===== src/rtl/mem_arbiter_if.sv =====
// mem_arbiter_if: bundle between the two caches and the memory arbiter.
//   Petition side (instruction/data cache): petFromIcache, addrFromIcache,
//     petFromDcache, addrFromDcache, dcacheIsWrite, dataFromDcache.
//   Completion side: icacheServiceReady, dcacheServiceReady,
//     grantIcache, grantDcache.
//   Memory side: memAddr, memRead, memWrite, memWriteData.
// Modports: master = cache side (drives petitions), slave = arbiter.
interface mem_arbiter_if #(
  parameter int addr_width       = 16,
  parameter int cache_line_width = 256
);
  logic                        petFromIcache;
  logic [addr_width-1:0]       addrFromIcache;
  logic                        petFromDcache;
  logic [addr_width-1:0]       addrFromDcache;
  logic                        dcacheIsWrite;
  logic [cache_line_width-1:0] dataFromDcache;
  logic                        icacheServiceReady;
  logic                        dcacheServiceReady;
  logic                        grantIcache;
  logic                        grantDcache;
  logic [addr_width-1:0]       memAddr;
  logic                        memRead;
  logic                        memWrite;
  logic [cache_line_width-1:0] memWriteData;

  modport master (
    output petFromIcache, addrFromIcache, petFromDcache, addrFromDcache,
           dcacheIsWrite, dataFromDcache,
    input  icacheServiceReady, dcacheServiceReady, grantIcache, grantDcache,
           memAddr, memRead, memWrite, memWriteData
  );

  modport slave (
    input  petFromIcache, addrFromIcache, petFromDcache, addrFromDcache,
           dcacheIsWrite, dataFromDcache,
    output icacheServiceReady, dcacheServiceReady, grantIcache, grantDcache,
           memAddr, memRead, memWrite, memWriteData
  );
endinterface


===== src/rtl/mem_arbiter.sv =====
// mem_arbiter: shares the single main-memory port between the instruction
// cache and the data cache. Round-robin grant, fixed latency modelled with a
// down-counter, one-cycle ServiceReady pulse to the owner at the end.
// Ports:
//   clk    - clock, all state on rising edge
//   reset  - synchronous, active-high
//   bus    - mem_arbiter_if.slave (petitions in, grants/readies/memory out)
module mem_arbiter #(
  parameter int addr_width       = 16,
  parameter int cache_line_width = 256,
  parameter int mem_latency      = 5   // BUSY cycles per service, 1..255
) (
  input  logic          clk,
  input  logic          reset,
  mem_arbiter_if.slave  bus
);

  typedef enum logic [1:0] {IDLE, BUSY, READY} stateType;
  typedef enum logic {OWNER_I, OWNER_D} ownerType;

  stateType                    state, stateNext;
  ownerType                    owner, lastOwner, winner;
  logic [addr_width-1:0]       lineAddr;
  logic                        writeFlag;
  logic [cache_line_width-1:0] writeLine;
  logic [7:0]                  count;
  logic                        anyPet;
  logic                        active;

  // Next-state and winner selection.
  // NOTE: every variable gets a default before the case so no latch is inferred.
  always_comb begin
    anyPet    = bus.petFromIcache | bus.petFromDcache;
    stateNext = state;
    winner    = OWNER_I;
    if (bus.petFromIcache && bus.petFromDcache)
      winner = (lastOwner == OWNER_I) ? OWNER_D : OWNER_I;  // contention: not the last one served
    else if (bus.petFromDcache)
      winner = OWNER_D;

    case (state)
      IDLE:    if (anyPet) stateNext = BUSY;
      BUSY:    if (count == 8'd0) stateNext = READY;
      READY:   stateNext = IDLE;
      default: stateNext = IDLE;
    endcase
  end

  // State and service registers.
  // NOTE: sequential state uses non-blocking assignment so every register
  // samples the pre-edge values regardless of statement order.
  always_ff @(posedge clk) begin
    if (reset) begin
      state     <= IDLE;
      owner     <= OWNER_I;
      lastOwner <= OWNER_D;
      count     <= 8'd0;
      lineAddr  <= '0;
      writeFlag <= 1'b0;
      // NOTE: the wide line register is reset as well; it is small enough and
      // keeps X out of memWriteData even if the output gating ever changes.
      writeLine <= '0;
    end else begin
      state <= stateNext;
      case (state)
        IDLE: begin
          if (anyPet) begin
            owner     <= winner;
            lineAddr  <= (winner == OWNER_D) ? {bus.addrFromDcache[addr_width-1:4], 4'b0}
                                             : {bus.addrFromIcache[addr_width-1:4], 4'b0};
            writeFlag <= bus.dcacheIsWrite && (winner == OWNER_D);
            writeLine <= bus.dataFromDcache;
            count     <= 8'(mem_latency - 1);
          end
        end
        BUSY:    if (count != 8'd0) count <= count - 8'd1;
        READY:   lastOwner <= owner;
        default: ;
      endcase
    end
  end

  // Outputs decode from registered state only; all zero in IDLE.
  assign active                 = (state != IDLE);
  assign bus.grantIcache        = active && (owner == OWNER_I);
  assign bus.grantDcache        = active && (owner == OWNER_D);
  assign bus.icacheServiceReady = (state == READY) && (owner == OWNER_I);
  assign bus.dcacheServiceReady = (state == READY) && (owner == OWNER_D);
  assign bus.memRead            = active && !writeFlag;
  assign bus.memWrite           = (state == READY) && writeFlag;
  assign bus.memAddr            = active ? lineAddr : '0;
  assign bus.memWriteData       = active ? writeLine : '0;

endmodule


===== src/flat_wrapper.sv =====
// flat-port wrapper written by rule: the top's interface ports become plain ports
module mem_arbiter_flat 
#(
  parameter int addr_width       = 16,
  parameter int cache_line_width = 256,
  parameter int mem_latency      = 5                                     
)
  (clk, reset, bus_petFromIcache, bus_addrFromIcache, bus_petFromDcache, bus_addrFromDcache, bus_dcacheIsWrite, bus_dataFromDcache, bus_icacheServiceReady, bus_dcacheServiceReady, bus_grantIcache, bus_grantDcache, bus_memAddr, bus_memRead, bus_memWrite, bus_memWriteData);
  mem_arbiter_if #(.addr_width(addr_width), .cache_line_width(cache_line_width)) bus_i ();
  input  logic clk;
  input  logic reset;
  input wire logic [$bits(bus_i.petFromIcache)-1:0] bus_petFromIcache;
  input wire logic [$bits(bus_i.addrFromIcache)-1:0] bus_addrFromIcache;
  input wire logic [$bits(bus_i.petFromDcache)-1:0] bus_petFromDcache;
  input wire logic [$bits(bus_i.addrFromDcache)-1:0] bus_addrFromDcache;
  input wire logic [$bits(bus_i.dcacheIsWrite)-1:0] bus_dcacheIsWrite;
  input wire logic [$bits(bus_i.dataFromDcache)-1:0] bus_dataFromDcache;
  output wire logic [$bits(bus_i.icacheServiceReady)-1:0] bus_icacheServiceReady;
  output wire logic [$bits(bus_i.dcacheServiceReady)-1:0] bus_dcacheServiceReady;
  output wire logic [$bits(bus_i.grantIcache)-1:0] bus_grantIcache;
  output wire logic [$bits(bus_i.grantDcache)-1:0] bus_grantDcache;
  output wire logic [$bits(bus_i.memAddr)-1:0] bus_memAddr;
  output wire logic [$bits(bus_i.memRead)-1:0] bus_memRead;
  output wire logic [$bits(bus_i.memWrite)-1:0] bus_memWrite;
  output wire logic [$bits(bus_i.memWriteData)-1:0] bus_memWriteData;
  assign bus_i.petFromIcache = bus_petFromIcache;
  assign bus_i.addrFromIcache = bus_addrFromIcache;
  assign bus_i.petFromDcache = bus_petFromDcache;
  assign bus_i.addrFromDcache = bus_addrFromDcache;
  assign bus_i.dcacheIsWrite = bus_dcacheIsWrite;
  assign bus_i.dataFromDcache = bus_dataFromDcache;
  assign bus_icacheServiceReady = bus_i.icacheServiceReady;
  assign bus_dcacheServiceReady = bus_i.dcacheServiceReady;
  assign bus_grantIcache = bus_i.grantIcache;
  assign bus_grantDcache = bus_i.grantDcache;
  assign bus_memAddr = bus_i.memAddr;
  assign bus_memRead = bus_i.memRead;
  assign bus_memWrite = bus_i.memWrite;
  assign bus_memWriteData = bus_i.memWriteData;
  mem_arbiter #(.addr_width(addr_width), .cache_line_width(cache_line_width), .mem_latency(mem_latency)) u_core (.clk(clk), .reset(reset), .bus(bus_i));
endmodule

===== config.mk =====
export PLATFORM = ihp-sg13g2
export DESIGN_NAME = mem_arbiter_flat
export DESIGN_NICKNAME = d
export VERILOG_FILES = /design/src/rtl/mem_arbiter_if.sv /design/src/rtl/mem_arbiter.sv /design/src/flat_wrapper.sv
export SDC_FILE = /design/constraint.sdc
export NUM_CORES = 1
export LEC_CHECK = 0
export ABC_AREA = 1
export BUFFER_PORTS_ARGS = -buffer_cell sg13g2_buf_2
export CORE_UTILIZATION = 50
export DETAILED_ROUTE_END_ITERATION = 6
export GPL_ROUTABILITY_DRIVEN = 0
export PLACE_DENSITY = 0.83
export SLEW_MARGIN = 20
export SYNTH_ARGS = -nofsm -noshare
export SYNTH_HDL_FRONTEND = slang
export SYNTH_SLANG_ARGS = --single-unit

===== constraint.sdc =====
create_clock -name clk -period 1.4 [get_ports clk]
set_input_delay 0.28 -clock clk [delete_from_list [all_inputs] [get_ports clk]]
set_output_delay 0.28 -clock clk [all_outputs]
set_load 0.005 [all_outputs]

===== ihp-sg13g2_excerpts/config.mk =====
# Some lines of ihp-sg13g2/config.mk
# A value set with ?= is a default, which the design's own settings replace.
export DONT_USE_CELLS += \
sg13g2_lgcp_1 \
sg13g2_sighold \
sg13g2_slgcp_1 \
sg13g2_dfrbp_2
export CORE_MARGIN ?= 17.5
export PLACE_DENSITY ?= 0.65
export MIN_ROUTING_LAYER    ?= Metal2
export MAX_ROUTING_LAYER    ?= Metal5

===== ihp-sg13g2_excerpts/tech.lef =====
# Some lines of ihp-sg13g2/lef/sg13g2_tech.lef
LAYER Metal1
  TYPE ROUTING ;
  DIRECTION HORIZONTAL ;
  PITCH 0.42 ;
  WIDTH 0.16 ;
END Metal1
LAYER Metal2
  TYPE ROUTING ;
  DIRECTION VERTICAL ;
  PITCH 0.48 ;
  WIDTH 0.20 ;
END Metal2
LAYER Metal3
  TYPE ROUTING ;
  DIRECTION HORIZONTAL ;
  PITCH 0.42 ;
  WIDTH 0.20 ;
END Metal3
LAYER Metal4
  TYPE ROUTING ;
  DIRECTION VERTICAL ;
  PITCH 0.48 ;
  WIDTH 0.20 ;
END Metal4
LAYER Metal5
  TYPE ROUTING ;
  DIRECTION HORIZONTAL ;
  PITCH 0.42 ;
  WIDTH 0.20 ;
END Metal5
# Some lines of ihp-sg13g2/lef/sg13g2_stdcell.lef
SITE CoreSite
  CLASS CORE ;
  SIZE 0.48 BY 3.78 ;
END CoreSite

===== ihp-sg13g2_excerpts/setRC.tcl =====
# Some lines of ihp-sg13g2/setRC.tcl
# kohm/um and pF/um, for estimates until the routed wires are extracted.
set_layer_rc -layer Metal2 -resistance 2.53519E-03 -capacitance 1.69121E-04
set_layer_rc -layer Metal3 -resistance 1.54329E-03 -capacitance 1.82832E-04
set_layer_rc -layer Metal4 -resistance 6.31424E-04 -capacitance 1.66454E-04
set_layer_rc -layer Metal5 -resistance 6.84051E-04 -capacitance 8.57431E-05
set_wire_rc -signal -resistance 2.07259E-03 -capacitance 1.73072E-04
set_wire_rc -clock -resistance 2.48603E-03 -capacitance 1.44812E-04

===== ihp-sg13g2_excerpts/cells.lib =====
/* Excerpt of the cell library that the flow read, with its values unchanged. It holds, for a
   selection of cell families, the type with the most total area after synthesis of run 1. Some
   cells of the worst setup path after synthesis of run 1 are included. Delay tables are given for
   some arcs of that path, cut to the rows and columns near its slews and loads. Other cells,
   attributes and tables are omitted. */
/* ihp-sg13g2/lib/sg13g2_stdcell_typ_1p20V_25C.lib */
library (sg13g2_stdcell_typ_1p20V_25C) {
  delay_model : table_lookup;
  capacitive_load_unit (1,pf);
  leakage_power_unit : "1pW";
  time_unit : "1ns";
  voltage_unit : "1V";
  nom_temperature : 25;
  nom_voltage : 1.2;
  operating_conditions (sg13g2_stdcell_typ_1p20V_25C) {
    process : 1;
    temperature : 25;
    voltage : 1.2;
  }
  lu_table_template (TIMING_DELAY_7x7ds1) {
    variable_1 : input_net_transition;
    variable_2 : total_output_net_capacitance;
  }
  cell (sg13g2_a21oi_1) {
    area : 9.072;
    cell_leakage_power : 114.477;
    pin (Y) {
      direction : "output";
      function : "!((A1*A2)+B1)";
      max_capacitance : 0.3;
    }
    pin (A1) {
      direction : "input";
      capacitance : 0.00301392;
    }
    pin (A2) {
      direction : "input";
      capacitance : 0.00304949;
    }
    pin (B1) {
      direction : "input";
      capacitance : 0.00287829;
    }
  }
  cell (sg13g2_dfrbpq_1) {
    area : 48.9888;
    cell_leakage_power : 510.516;
    pin (Q) {
      direction : "output";
      function : "IQ";
      max_capacitance : 0.3;
      timing () {
        related_pin : "CLK";
        timing_sense : non_unate;
        timing_type : rising_edge;
        cell_fall (TIMING_DELAY_7x7ds1) {
          index_1 ("0.0186, 0.0966");
          index_2 ("0.001, 0.0234");
          values ( \
            "0.154285, 0.209118", \
            "0.191894, 0.246853" \
          );
        }
      }
    }
    pin (CLK) {
      direction : "input";
      capacitance : 0.00276968;
    }
    pin (D) {
      direction : "input";
      capacitance : 0.00141962;
    }
    pin (RESET_B) {
      direction : "input";
      capacitance : 0.00508666;
    }
    ff (IQ,IQN) {
      clear : "RESET_B'";
      clocked_on : "CLK";
      next_state : "D";
    }
  }
  cell (sg13g2_nand2_2) {
    area : 10.8864;
    pin (Y) {
      direction : "output";
      function : "!(A*B)";
      max_capacitance : 0.6;
      timing () {
        related_pin : "A";
        timing_sense : negative_unate;
        timing_type : combinational;
        cell_rise (TIMING_DELAY_7x7ds1) {
          index_1 ("0.0966, 0.174");
          index_2 ("0.001, 0.0468, 0.078");
          values ( \
            "0.0389719, 0.129352, 0.17423", \
            "0.0479238, 0.162963, 0.213153" \
          );
        }
        cell_fall (TIMING_DELAY_7x7ds1) {
          index_1 ("0.0186, 0.0966");
          index_2 ("0.001, 0.0468, 0.078");
          values ( \
            "0.027759, 0.128487, 0.194985", \
            "0.0486642, 0.169885, 0.237191" \
          );
        }
      }
    }
    pin (A) {
      direction : "input";
      capacitance : 0.00559162;
    }
    pin (B) {
      direction : "input";
      capacitance : 0.00571313;
    }
  }
  cell (sg13g2_nand3_1) {
    area : 9.072;
    pin (Y) {
      direction : "output";
      function : "!(A*B*C)";
      max_capacitance : 0.3;
      timing () {
        related_pin : "A";
        timing_sense : negative_unate;
        timing_type : combinational;
        cell_fall (TIMING_DELAY_7x7ds1) {
          index_1 ("0.0186, 0.0966, 0.174");
          index_2 ("0.001, 0.0234, 0.039");
          values ( \
            "0.0439296, 0.180243, 0.273306", \
            "0.0694206, 0.217081, 0.310674", \
            "0.0856332, 0.252329, 0.347774" \
          );
        }
      }
    }
    pin (A) {
      direction : "input";
      capacitance : 0.00287977;
    }
    pin (B) {
      direction : "input";
      capacitance : 0.00300949;
    }
    pin (C) {
      direction : "input";
      capacitance : 0.00297917;
    }
  }
  cell (sg13g2_nor2b_2) {
    area : 12.7008;
    pin (Y) {
      direction : "output";
      function : "!(A+!B_N)";
      max_capacitance : 0.6;
      timing () {
        related_pin : "A";
        timing_sense : negative_unate;
        timing_type : combinational;
        cell_rise (TIMING_DELAY_7x7ds1) {
          index_1 ("0.0186, 0.0966, 0.174");
          index_2 ("0.001, 0.0468");
          values ( \
            "0.0307219, 0.166918", \
            "0.0513053, 0.202243", \
            "0.0617032, 0.235822" \
          );
        }
      }
    }
    pin (A) {
      direction : "input";
      capacitance : 0.00567165;
    }
    pin (B_N) {
      direction : "input";
      capacitance : 0.00268047;
    }
  }
  cell (sg13g2_nor3_2) {
    area : 16.3296;
    pin (Y) {
      direction : "output";
      function : "!(A+B+C)";
      max_capacitance : 0.6;
      timing () {
        related_pin : "C";
        timing_sense : negative_unate;
        timing_type : combinational;
        cell_rise (TIMING_DELAY_7x7ds1) {
          index_1 ("0.0186, 0.0966, 0.174, 0.3294");
          index_2 ("0.001, 0.0468");
          values ( \
            "0.0462979, 0.253526", \
            "0.0695274, 0.282839", \
            "0.0837911, 0.313448", \
            "0.103388, 0.372808" \
          );
        }
      }
    }
    pin (A) {
      direction : "input";
      capacitance : 0.00575969;
    }
    pin (B) {
      direction : "input";
      capacitance : 0.0057518;
    }
    pin (C) {
      direction : "input";
      capacitance : 0.00557185;
    }
  }
  cell (sg13g2_o21ai_1) {
    area : 9.072;
    cell_leakage_power : 126.64;
    pin (Y) {
      direction : "output";
      function : "!((A1+A2)*B1)";
      max_capacitance : 0.3;
    }
    pin (A1) {
      direction : "input";
      capacitance : 0.00337155;
    }
    pin (A2) {
      direction : "input";
      capacitance : 0.0033406;
    }
    pin (B1) {
      direction : "input";
      capacitance : 0.00320963;
    }
  }
}

* Cells and area after synthesis of run 1, for the excerpt's cell types
** Instances and area
- dfrbpq_1 :: count 281, area of all instances 13765.9 µm²
- a21oi_1 :: count 271, area of all instances 2458.5 µm²
- o21ai_1 :: count 262, area of all instances 2376.9 µm²
- nand2_2 :: count 6, area of all instances 65.3 µm²
- nor2b_2 :: count 5, area of all instances 63.5 µm²
- nand3_1 :: count 6, area of all instances 54.4 µm²
- nor3_2 :: count 1, area of all instances 16.3 µm²
- types not in the excerpt (18) :: count 746, area of all instances 5065.8 µm²
- all cells :: count 1578, area of all instances 23866.6 µm²

* Cell delays on the worst setup path before layout of run 1
Ideal clock, no wire load.
** Start of the path
- Path type :: register to register
- Clock arrival at the launching flip-flop :: 0.0000 ns
** Arc by arc
- dfrbpq_1 :: pins CLK -> Q, transitions rise -> fall, slew at the input 0.0000 ns, fanout 3, output load 0.0115 pF, cell delay 0.1710 ns, arrival at the output 0.1710 ns
- nor2_2 :: pins A -> Y, transitions fall -> rise, slew at the input 0.0446 ns, fanout 4, output load 0.0128 pF, cell delay 0.0838 ns, arrival at the output 0.2548 ns
- nand3_1 :: pins A -> Y, transitions rise -> fall, slew at the input 0.0738 ns, fanout 4, output load 0.0136 pF, cell delay 0.1429 ns, arrival at the output 0.3977 ns
- nor3_2 :: pins C -> Y, transitions fall -> rise, slew at the input 0.1386 ns, fanout 4, output load 0.0142 pF, cell delay 0.1413 ns, arrival at the output 0.5390 ns
- nand3_1 :: pins A -> Y, transitions rise -> fall, slew at the input 0.1386 ns, fanout 2, output load 0.0083 pF, cell delay 0.1299 ns, arrival at the output 0.6688 ns
- nand2_2 :: pins A -> Y, transitions fall -> rise, slew at the input 0.1093 ns, fanout 8, output load 0.0265 pF, cell delay 0.0930 ns, arrival at the output 0.7618 ns
- nand2_2 :: pins A -> Y, transitions rise -> fall, slew at the input 0.0775 ns, fanout 8, output load 0.0256 pF, cell delay 0.1060 ns, arrival at the output 0.8678 ns
- nand2_1 :: pins A -> Y, transitions fall -> rise, slew at the input 0.0935 ns, fanout 1, output load 0.0057 pF, cell delay 0.0606 ns, arrival at the output 0.9284 ns
- nand2_2 :: pins A -> Y, transitions rise -> fall, slew at the input 0.0479 ns, fanout 1, output load 0.0055 pF, cell delay 0.0463 ns, arrival at the output 0.9748 ns
- nor2b_2 :: pins A -> Y, transitions fall -> rise, slew at the input 0.0344 ns, fanout 1, output load 0.0014 pF, cell delay 0.0362 ns, arrival at the output 1.0109 ns
** At the end point
- Arrival :: 1.0109 ns
- Data required time :: 1.2820 ns
- Setup slack :: 0.2711 ns

==> results_dict.tcl, run 1 <==
set metrics [dict create \
    syn_area_um2 23900 \
    cp-start-kind "flip-flop" \
    setup_viol 0 \
    p_total_mw 26.1 \
    drt_iter0_markers 877 \
    avgViaCountPerCell 5.26 \
    tightest_slew_ns 0.231 \
    wire_per_inst_um 25.6 \
    cp_common_cell "buf_16" \
    r2r_start "u_core.state[1]" \
    fillers 1962 \
    grt_pass1_vias 13500 \
    cp_max_fo 8 \
    power_frac_seq 0.495 \
    drt_pass1_iterations 5 \
    r2r-end "u_core.writeLine[228]" \
    crit_path_cell_trace "nor2_2, buf_8, buf_16, buf_16, buf_1, nor2_1, buf_2" \
    hold_end "u_core.lineAddr[14]" \
    drv_fanout 0 \
    critPathSlowestCell "dfrbpq_2" \
    vdd_ir_drop_max_mv 19.1 \
    htreeDepth 3 \
    die_x_um 253 \
    synth-seq-cells 281 \
    r2r_setup_slack_ns 0.11 \
    die_h_um 253 \
    reg2regPathDepth 9 \
    power.density_nw_per_um2 736 \
    power.internal_mw 20.2 \
    ys_seq_area_frac 0.577 \
    ant_nets 0 \
    dieArea_um2 64300 \
    max_stage_delay_ns 0.18 \
    grtUsageTotal 0.129 \
    cts_tree "done" \
    synth_cells 1578 \
    final_common_cell "buf_2" \
    cts-root-buf "buf_8" \
    max_clock_freq_mhz 739 \
    worst_hold_slack_ns 0.149 \
    yosys.cell_types.count 25 \
    cts_sinks 281 \
    fin_skew_ns 0.0115 \
    cap_violations 0 \
    portBuffers 558 \
    period_needed_ns 1.35 \
    antenna_found_initial 0 \
    hp-class "in2reg" \
    cts_max_path_buffers 3 \
    totalWireLength_um 66200 \
    yosysWarnings 1 \
    slew_headroom 0.908 \
    cts_buffers 45 \
    netlist_top_cells_area "dfrbpq_1 58%, a21oi_1 10%, o21ai_1 10%" \
    grt_max_degree 9 \
    worstSetupPathType "reg2out" \
    nWellTaps 0 \
    hold_viol_final 0 \
    finalCritPeriodShare 0.966 \
    drive_above_1_share 0.295 \
    yosys.area.top_type "dfrbpq_1" \
    leakage_nw 1020 \
    num_vias 13600 \
    diodes 0 \
    clock_power_share 0.273 \
    grt_pass1_wl_um 97000 \
    whs_path_depth 2 \
    path_clk_slew_ns 0.02 \
    final_cell_mix "601 x buf_2, 282 x inv_1, 281 x tiehi" \
    maxSlewViolCount 0 \
    nets 2878 \
    core_um2 47000 \
    post-route-drc-count 0 \
    rows 57 \
    dp_hpwl_um 53000 \
    synth_top_area_share 0.577 \
    min_from "reset" \
    worst_setup_path_end_kind "primary output" \
    cp.required_ns 1.12 \
    outcome "complete, no violations" \
    cp.arrival_ns 1.07 \
    rsz0062_at_grt "true" \
    p_sw_mw 5.87 \
    start_util 0.508 \
    p_sw_frac 0.225 \
    avgSynthCellArea_um2 15.1 \
    grt_overflow_total 0 \
    syn2layout_area_growth_pct 48.4 \
    worstSkewPairLatency_ns 0.31 \
    power_frac_comb 0.232 \
    io_pins 571 \
]
metal layers:
metal / routed length [um] / vias up / global-route usage / part of all wire
Metal5: 4 / - / 0 / 0.000060
Metal4: 3100 / 2 / 0.00297 / 0.047
Metal3: 28000 / 471 / 0.198 / 0.42
Metal2: 35000 / 6155 / 0.329 / 0.53
Metal1: - / 7000 / - / -
power by group through the flow:
| stage | sequential (mW) | combinational (mW) | clock (mW) |
|---|---|---|---|
| global placement | 12.9 | 4.94 | 0 |
| global route | 13.0 | 6.60 | 7.44 |
| finish | 12.9 | 6.04 | 7.12 |
| floorplan | 12.9 | 2.57 | 0 |
| detailed placement | 13.0 | 5.15 | 0 |
| CTS | 12.9 | 5.44 | 7.14 |
cell type report:
| class | count | area, um^2 | share of cell area |
|---|---|---|---|
| clock buffers | 50 | 2070 | 0.0585 |
| inverters | 281 | 1530 | 0.0432 |
| flip-flops and latches | 281 | 13800 | 0.389 |
| clock inverters | 1 | 5.44 | 0.000154 |
| tie cells | 285 | 2070 | 0.0584 |
| repair buffers | 805 | 8260 | 0.233 |
| multi-input cells | 886 | 7710 | 0.218 |
stage by stage:
stage                     instances   TNS [ns]  worst slack [ns]  cell area, um^2   util
after floorplan                1861          0             0.271            25900      -
after detailed placement       2534   -0.00493          -0.00390            32400  0.691
after global routing           2589      -2.38           -0.0527            35400  0.754
after CTS                      2586  -0.000768         -0.000768            34800  0.741
after global placement         2529          0            0.0305            32400  0.690
final                          2589          0            0.0469            35400  0.754
cell families (layout without fill, tap and decap cells):
family | Yosys count | count (layout) | synth area share
compound gates | 548 | 548 | 0.211
xor+xnor | 1 | 1 | 0.000608
buf+inv | 409 | 1137 | 0.103
flops | 281 | 281 | 0.577
other cells | 2 | 285 | 0.000608
simple gates | 337 | 337 | 0.107
cells in the mapped netlist:
cell type / number
nor2b_2: 5
xnor2_1: 1
dfrbpq_1: 281
inv_1: 281
o21ai_1: 262
nand2_2: 6
nand2_1: 28
buf_4: 1
and2_1: 1
nand3_1: 6
nor3_2: 1
tielo: 1
nor3_1: 4
a22oi_1: 1
and3_1: 1
a21o_1: 2
nor2b_1: 3
nor2_2: 2
a221oi_1: 12
a21oi_1: 271
nand3b_1: 3
buf_1: 126
nor2_1: 277
tiehi: 1
buf_2: 1
worst max-delay path by stage:
stage,startpoint,endpoint,cells past startpoint
floorplan,u_core.count[0],u_core.count[4],9
global route,u_core.state[1],bus_memWriteData[207],7
global placement,bus_petFromIcache,u_core.writeLine[100],8
detailed placement,bus_petFromIcache,u_core.writeLine[100],8
finish,u_core.state[1],bus_memRead,7
CTS,u_core.state[0],bus_memWriteData[29],7
flip-flops by register name, indices dropped and copies added (netlist names):
signal,count
u_core.count,8
u_core.lastOwner,1
u_core.lineAddr,12
u_core.owner,1
u_core.state,2
u_core.writeFlag,1
u_core.writeLine,256
worst max-delay path, delay by kind of cell (launching register included):
kind | cells | cell delay [ns]
buf+inv | 5 | 0.43
flops | 1 | 0.18
simple gates | 2 | 0.15
repair_timing:
| action | CTS | global route |
|---|---|---|
| hold buffers | 0 | 0 |
| hold endpoints to repair | 0 | 0 |
| setup buffers | 2 | 3 |
| endpoints found under the setup margin | 248 | 215 |
| pin swaps | 1 | 3 |
| resized for setup | 50 | 84 |
Note: power is estimated with default switching activity, not from simulation.
==> inputs of run 2 (changes only) <==
- RECOVER_POWER: not set -> 100
- SETUP_SLACK_MARGIN: not set -> 0.05
==> results_dict.tcl, run 2 (synthesized netlist as in run 1, its figures left out) <==
set metrics [dict create \
    outcome "complete, no violations" \
    drv_fanout 0 \
    worst-path-buf-inv 5 \
    portBuffers 558 \
    finalCritPeriodShare 0.968 \
    min_from "reset" \
    cts_tree "done" \
    critPathSlowestCell "dfrbpq_2" \
    dp_hpwl_um 53000 \
    drt_iter0_markers 1166 \
    dp.cells 2534 \
    cts_buffers 45 \
    cp_max_fo 8 \
    num_vias 14200 \
    nWellTaps 0 \
    rsz0062_at_grt "true" \
    r2r_start "u_core.state[0]" \
    worst_setup_path_end_kind "primary output" \
    hp-class "in2reg" \
    grt_overflow_total 0 \
    largest_reg_flops 256 \
    p_total_mw 27.2 \
    cts-root-buf "buf_8" \
    dieArea_um2 64300 \
    slew_headroom 0.852 \
    power_frac_comb 0.262 \
    nets 2880 \
    crit_path_cell_trace "nor2_2, buf_8, buf_16, buf_16, buf_16, nor2_2, buf_2" \
    cp.arrival_ns 1.08 \
    cp.required_ns 1.12 \
    leakage_nw 1000 \
    antenna_found_initial 0 \
    stdcell_count 2591 \
    reg_top3 "u_core.writeLine: 256 flops, u_core.lineAddr: 12 flops, u_core.count: 8 flops" \
    hold_viol_final 0 \
    die_x_um 253 \
    path_clk_slew_ns 0.02 \
    max_flop_register "u_core.writeLine" \
    drive_above_1_share 0.353 \
    start_util 0.508 \
    cp_common_cell "buf_16" \
    cp-start-kind "flip-flop" \
    io_pins 571 \
    clock_power_share 0.263 \
    syn2layout_area_growth_pct 54.3 \
    core_um2 47000 \
    grt_pass1_wl_um 98200 \
    cap_violations 0 \
    grtUsageTotal 0.131 \
    diodes 0 \
    worstSkewPairLatency_ns 0.31 \
    p_sw_mw 6.33 \
    rows 57 \
    ant_nets 0 \
    avgViaCountPerCell 5.48 \
    power_frac_seq 0.475 \
    vdd_ir_drop_max_mv 22.9 \
    max_stage_delay_ns 0.18 \
    final_cell_mix "592 x buf_2, 282 x inv_1, 281 x tiehi" \
    cp_top_family "buffers and inverters" \
    max_clock_freq_mhz 738 \
    fin_skew_ns 0.0114 \
    wire_per_inst_um 27.4 \
    grt_pass1_vias 13500 \
    post-route-drc-count 0 \
    critPathLaunch "u_core.state[1]" \
    final_common_cell "buf_2" \
    drt_pass1_iterations 5 \
    maxSlewViolCount 0 \
    fillers 1682 \
    p_sw_frac 0.233 \
    totalWireLength_um 71100 \
    grt_max_degree 9 \
    hold_buffers 0 \
    period_needed_ns 1.36 \
    cts_max_path_buffers 3 \
    tightest_slew_ns 0.370 \
    die_h_um 253 \
    htreeDepth 3 \
    power.internal_mw 20.9 \
    power.density_nw_per_um2 739 \
    worstSetupPathType "reg2out" \
    cts_sinks 281 \
    setup_viol 0 \
]
==> run 2: cell types whose count changed in the layout (fill, tap and decap cells not counted) <==
cell	previous run	this run
buf_1	132	124
buf_16	49	80
buf_2	601	592
buf_4	3	11
buf_8	70	50
nor2_1	253	111
nor2_2	26	168
==> run 2: layout make-up <==
class / count / area, um^2 / share of cell area
clock buffers: 50 / 2070 / 0.0563
tie cells: 285 / 2070 / 0.0562
repair buffers: 807 / 9170 / 0.249
clock inverters: 1 / 5.44 / 0.000148
inverters: 281 / 1530 / 0.0415
flip-flops and latches: 281 / 13800 / 0.374
multi-input cells: 886 / 8220 / 0.223
==> run 2: final timing paths <==
check | end | slack, ns | depth (start not counted)
worst max-delay path | bus_memWriteData[222] | 0.04 | 7
worst min register to register | u_core.count[7] | 0.27 | 2
worst max register to register | u_core.count[2] | 0.09 | 8
worst min-delay path | u_core.lineAddr[14] | 0.15 | 2
==> run 2: worst reg2reg max path, stage delays in order, from the launching register on <==
cell and delay (ns):
dfrbpq_2 0.19, buf_1 0.07, buf_1 0.10, inv_1 0.06, nor2_1 0.30, nand2_2 0.19
nand2_2 0.13, nor2_1 0.06, nor3_1 0.09
==> run 2: through the flow <==
stage | hold slack [ns] | instance area (um^2) | util | setup slack, ns | setup TNS (ns)
2_1_floorplan | 0.254 | 25900 | - | 0.271 | 0
3_3_place_gp | 0.267 | 32400 | 0.690 | 0.0305 | 0
3_5_place_dp | 0.265 | 32400 | 0.691 | -0.00390 | -0.00493
4_1_cts | 0.124 | 35300 | 0.752 | -0.00125 | -0.00133
5_1_grt | 0.127 | 36800 | 0.784 | -0.0528 | -2.76
6_report | 0.150 | 36800 | 0.784 | 0.0443 | 0
==> run 2: power groups by stage <==
stage / clock (mW) / sequential (mW) / combinational, mW
after CTS: 7.14 / 12.9 / 5.86
final: 7.14 / 12.9 / 7.14
after detailed placement: 0 / 13.0 / 5.15
after global placement: 0 / 12.9 / 4.94
after global routing: 7.44 / 13.0 / 7.68
after floorplan: 0 / 12.9 / 2.57
==> run 2: timing repair <==
action / CTS / global route
cloned: 0 / 0
setup buffers: 3 / 4
resized for setup: 108 / 230
endpoints found under the setup margin: 265 / 278
pin swaps: 2 / 18
==> run 2: metal layers <==
layer | wire length (um) | vias up | track usage
Metal5 | 112 | - | 0.000589
Metal4 | 4190 | 10 | 0.00270
Metal3 | 28900 | 683 | 0.197
Metal2 | 37900 | 6487 | 0.339
Metal1 | - | 7010 | -
==> inputs of run 3 (changes only) <==
- ABC_AREA: 1 -> not set
- CAP_MARGIN: not set -> 20
- CORE_UTILIZATION: 50 -> 51
- REMOVE_ABC_BUFFERS: not set -> 1
==> results_dict.tcl, run 3 <==
set metrics [dict create \
    maxSlewViolCount 0 \
    worstSkewPairLatency_ns 0.31 \
    leakage_nw 1100 \
    vdd_ir_drop_max_mv 11.9 \
    htreeDepth 3 \
    max_stage_delay_ns 0.19 \
    p_sw_mw 5.21 \
    cts_buffers 45 \
    die_x_um 261 \
    netlist_top_cells_area "dfrbpq_1 53%, nand2_1 12%, nor2b_1 9.4%" \
    ys_seq_area_frac 0.529 \
    worst_hold_slack_ns 0.142 \
    avgViaCountPerCell 5.51 \
    final_common_cell "buf_2" \
    drt_pass1_iterations 5 \
    rsz0062_at_grt "true" \
    grt_pass1_wl_um 101000 \
    wire_per_inst_um 30.1 \
    hold_buffers 0 \
    hold_viol_final 0 \
    tightest_slew_ns 0.273 \
    crit_path_cell_trace "nor2_2, buf_8, buf_1, buf_2, and2_2, buf_8, buf_8, buf_16, buf_4, nand2_1, a21oi_1" \
    portBuffers 558 \
    totalWireLength_um 77900 \
    grtUsageTotal 0.127 \
    cts_max_path_buffers 3 \
    yosysMostFrequentCell "nand2_1" \
    nWellTaps 0 \
    synth_commonest_cells "440 x nand2_1, 281 x dfrbpq_1, 271 x nor2b_1, 203 x a21oi_1, 80 x nand2_2" \
    dp.cells 2511 \
    worstSetupPathType "reg2reg" \
    setup_ws_ns -0.0293 \
    metal4_length_um 4040 \
    seqCellArea_um2 13800 \
    drt-metal2-wl_um 41800 \
    violations "setup timing" \
    drt_iter0_markers 1018 \
    num_vias 14300 \
    drv_fanout 0 \
    worst_setup_path_end_kind "flip-flop" \
    grt_overflow_total 0 \
    cp_common_cell "buf_8" \
    post-route-drc-count 0 \
    critPathSlowestCell "dfrbpq_2" \
    largest_reg_flops 256 \
    drive_above_1_share 0.451 \
    hp-class "in2reg" \
    setup_viol 12 \
    r2r_setup_slack_ns -0.03 \
    avgSynthCellArea_um2 16.5 \
    max_flop_register "u_core.writeLine" \
    finalSetupTns_ns -0.0959 \
    cts_sinks 281 \
    multi_input_area_um2 11100 \
    path_clk_slew_ns 0.03 \
    worst-path-buf-inv 7 \
    cp_max_fo 8 \
    final_cell_mix "603 x buf_2, 399 x nand2_1, 281 x tiehi" \
    ant_nets 0 \
    core_um2 50300 \
    power.internal_mw 19.7 \
    fillers 1817 \
    power.density_nw_per_um2 634 \
    yosys.area.top_type "dfrbpq_1" \
    antenna_found_initial 0 \
    cp-start-kind "flip-flop" \
    max_clock_freq_mhz 700 \
    cp.required_ns 1.56 \
    yosys.cell_types.count 30 \
    post-route-util 0.781 \
    cap_violations 0 \
    nets 2877 \
    cts-root-buf "buf_8" \
    p_sw_frac 0.209 \
    reg_top3 "u_core.writeLine: 256 flops, u_core.lineAddr: 12 flops, u_core.count: 8 flops" \
    clock_power_share 0.288 \
    rows 59 \
    power_frac_seq 0.488 \
    io_pins 571 \
    yosysWarnings 1 \
    power_frac_comb 0.223 \
    cp_top_family "buffers and inverters" \
    grt_pass1_vias 13700 \
    period_needed_ns 1.43 \
    synth_top_area_share 0.529 \
    synth-seq-cells 281 \
    syn2layout_area_growth_pct 50.8 \
    dieArea_um2 68100 \
    diodes 0 \
    fin_skew_ns 0.0128 \
    cp.arrival_ns 1.59 \
    synth_flop_cell "dfrbpq_1" \
    cts_tree "done" \
    start_util 0.517 \
    synth_cells 1574 \
    dp_hpwl_um 54800 \
    outcome "complete, but fails checks" \
    grt_max_degree 9 \
    slew_headroom 0.891 \
    syn_area_um2 26000 \
    stdcell_count 2588 \
    wl_metal3_um 32000 \
    finalCritPeriodShare 1.02 \
    die_h_um 261 \
]
[run 3: cell count changes in the layout (fill, tap and decap cells not counted), moves of 12 or more]
cell     change
nand2_1    +371
inv_1      -255
o21ai_1    -249
nor2_2     -166
nor2b_2    +147
nor2b_1    +116
nand2_2    +115
a21oi_2    +110
a21oi_1    -106
nor2_1     -105
buf_1       -41
buf_16      +21
mux2_1      +12
[run 3: logic make-up after synthesis]
group	share of synthesized area
AOI/OAI and AO/OA	0.117
buffers and inverters	0.0795
DFF	0.529
muxes	0.00836
other	0.000558
and+or+nand+nor	0.266
[run 3: power by group through the flow]
stage	Combinational, mW	Sequential [mW]	Clock, mW
final	5.56	12.2	7.18
after global routing	5.88	12.2	7.47
after CTS	4.20	12.1	7.15
after detailed placement	3.53	12.2	0
after global placement	3.42	12.2	0
after floorplan	2.33	12.1	0
[run 3: per-stage QoR]
| step | power, mW | setup WS [ns] | cell area [um^2] |
|---|---|---|---|
| 2_1_floorplan | 14.4 | -7.24 | 26200 |
| 4_1_cts | 23.5 | 0.00172 | 36700 |
| 3_3_place_gp | 15.6 | 0.0894 | 33400 |
| 5_1_grt | 25.5 | -0.0935 | 39300 |
| 3_5_place_dp | 15.7 | -0.153 | 33400 |
| 6_report | 24.9 | -0.0293 | 39300 |
[run 3: final cells by class]
type                       count  share of cell area
sequential                   281               0.351
timing repair buffer         810               0.258
inverter                      26             0.00360
multi-input combinational   1135               0.282
clock inverter                 1            0.000139
clock buffer                  50              0.0528
tie                          285              0.0527
[run 3: metal layers]
metal,part of all wire,GRT usage,vias to the layer above
Metal5,0.0023,0,-
Metal4,0.052,0.00310,12
Metal3,0.41,0.199,556
Metal2,0.54,0.318,6710
Metal1,-,-,6977
[run 3: worst paths after layout]
kind / end / cells after the start / startpoint
worst min-delay path: u_core.writeLine[183] / 3 / bus_dataFromDcache[183]
worst min register to register: u_core.count[7] / 2 / u_core.count[7]
worst max-delay path: u_core.writeLine[112] / 11 / u_core.state[1]
worst max register to register: u_core.writeLine[112] / 11 / u_core.state[1]
[run 3: what timing repair did]
action	CTS	global route
pin swaps	1	35
resized for setup	148	355
setup buffers	7	19
endpoints found under the setup margin	298	375
[run 3: tightest hold or removal path, stage by stage]
cell and delay, ns:
buf_2 0.06, nand2_2 0.03, a21oi_2 0.04
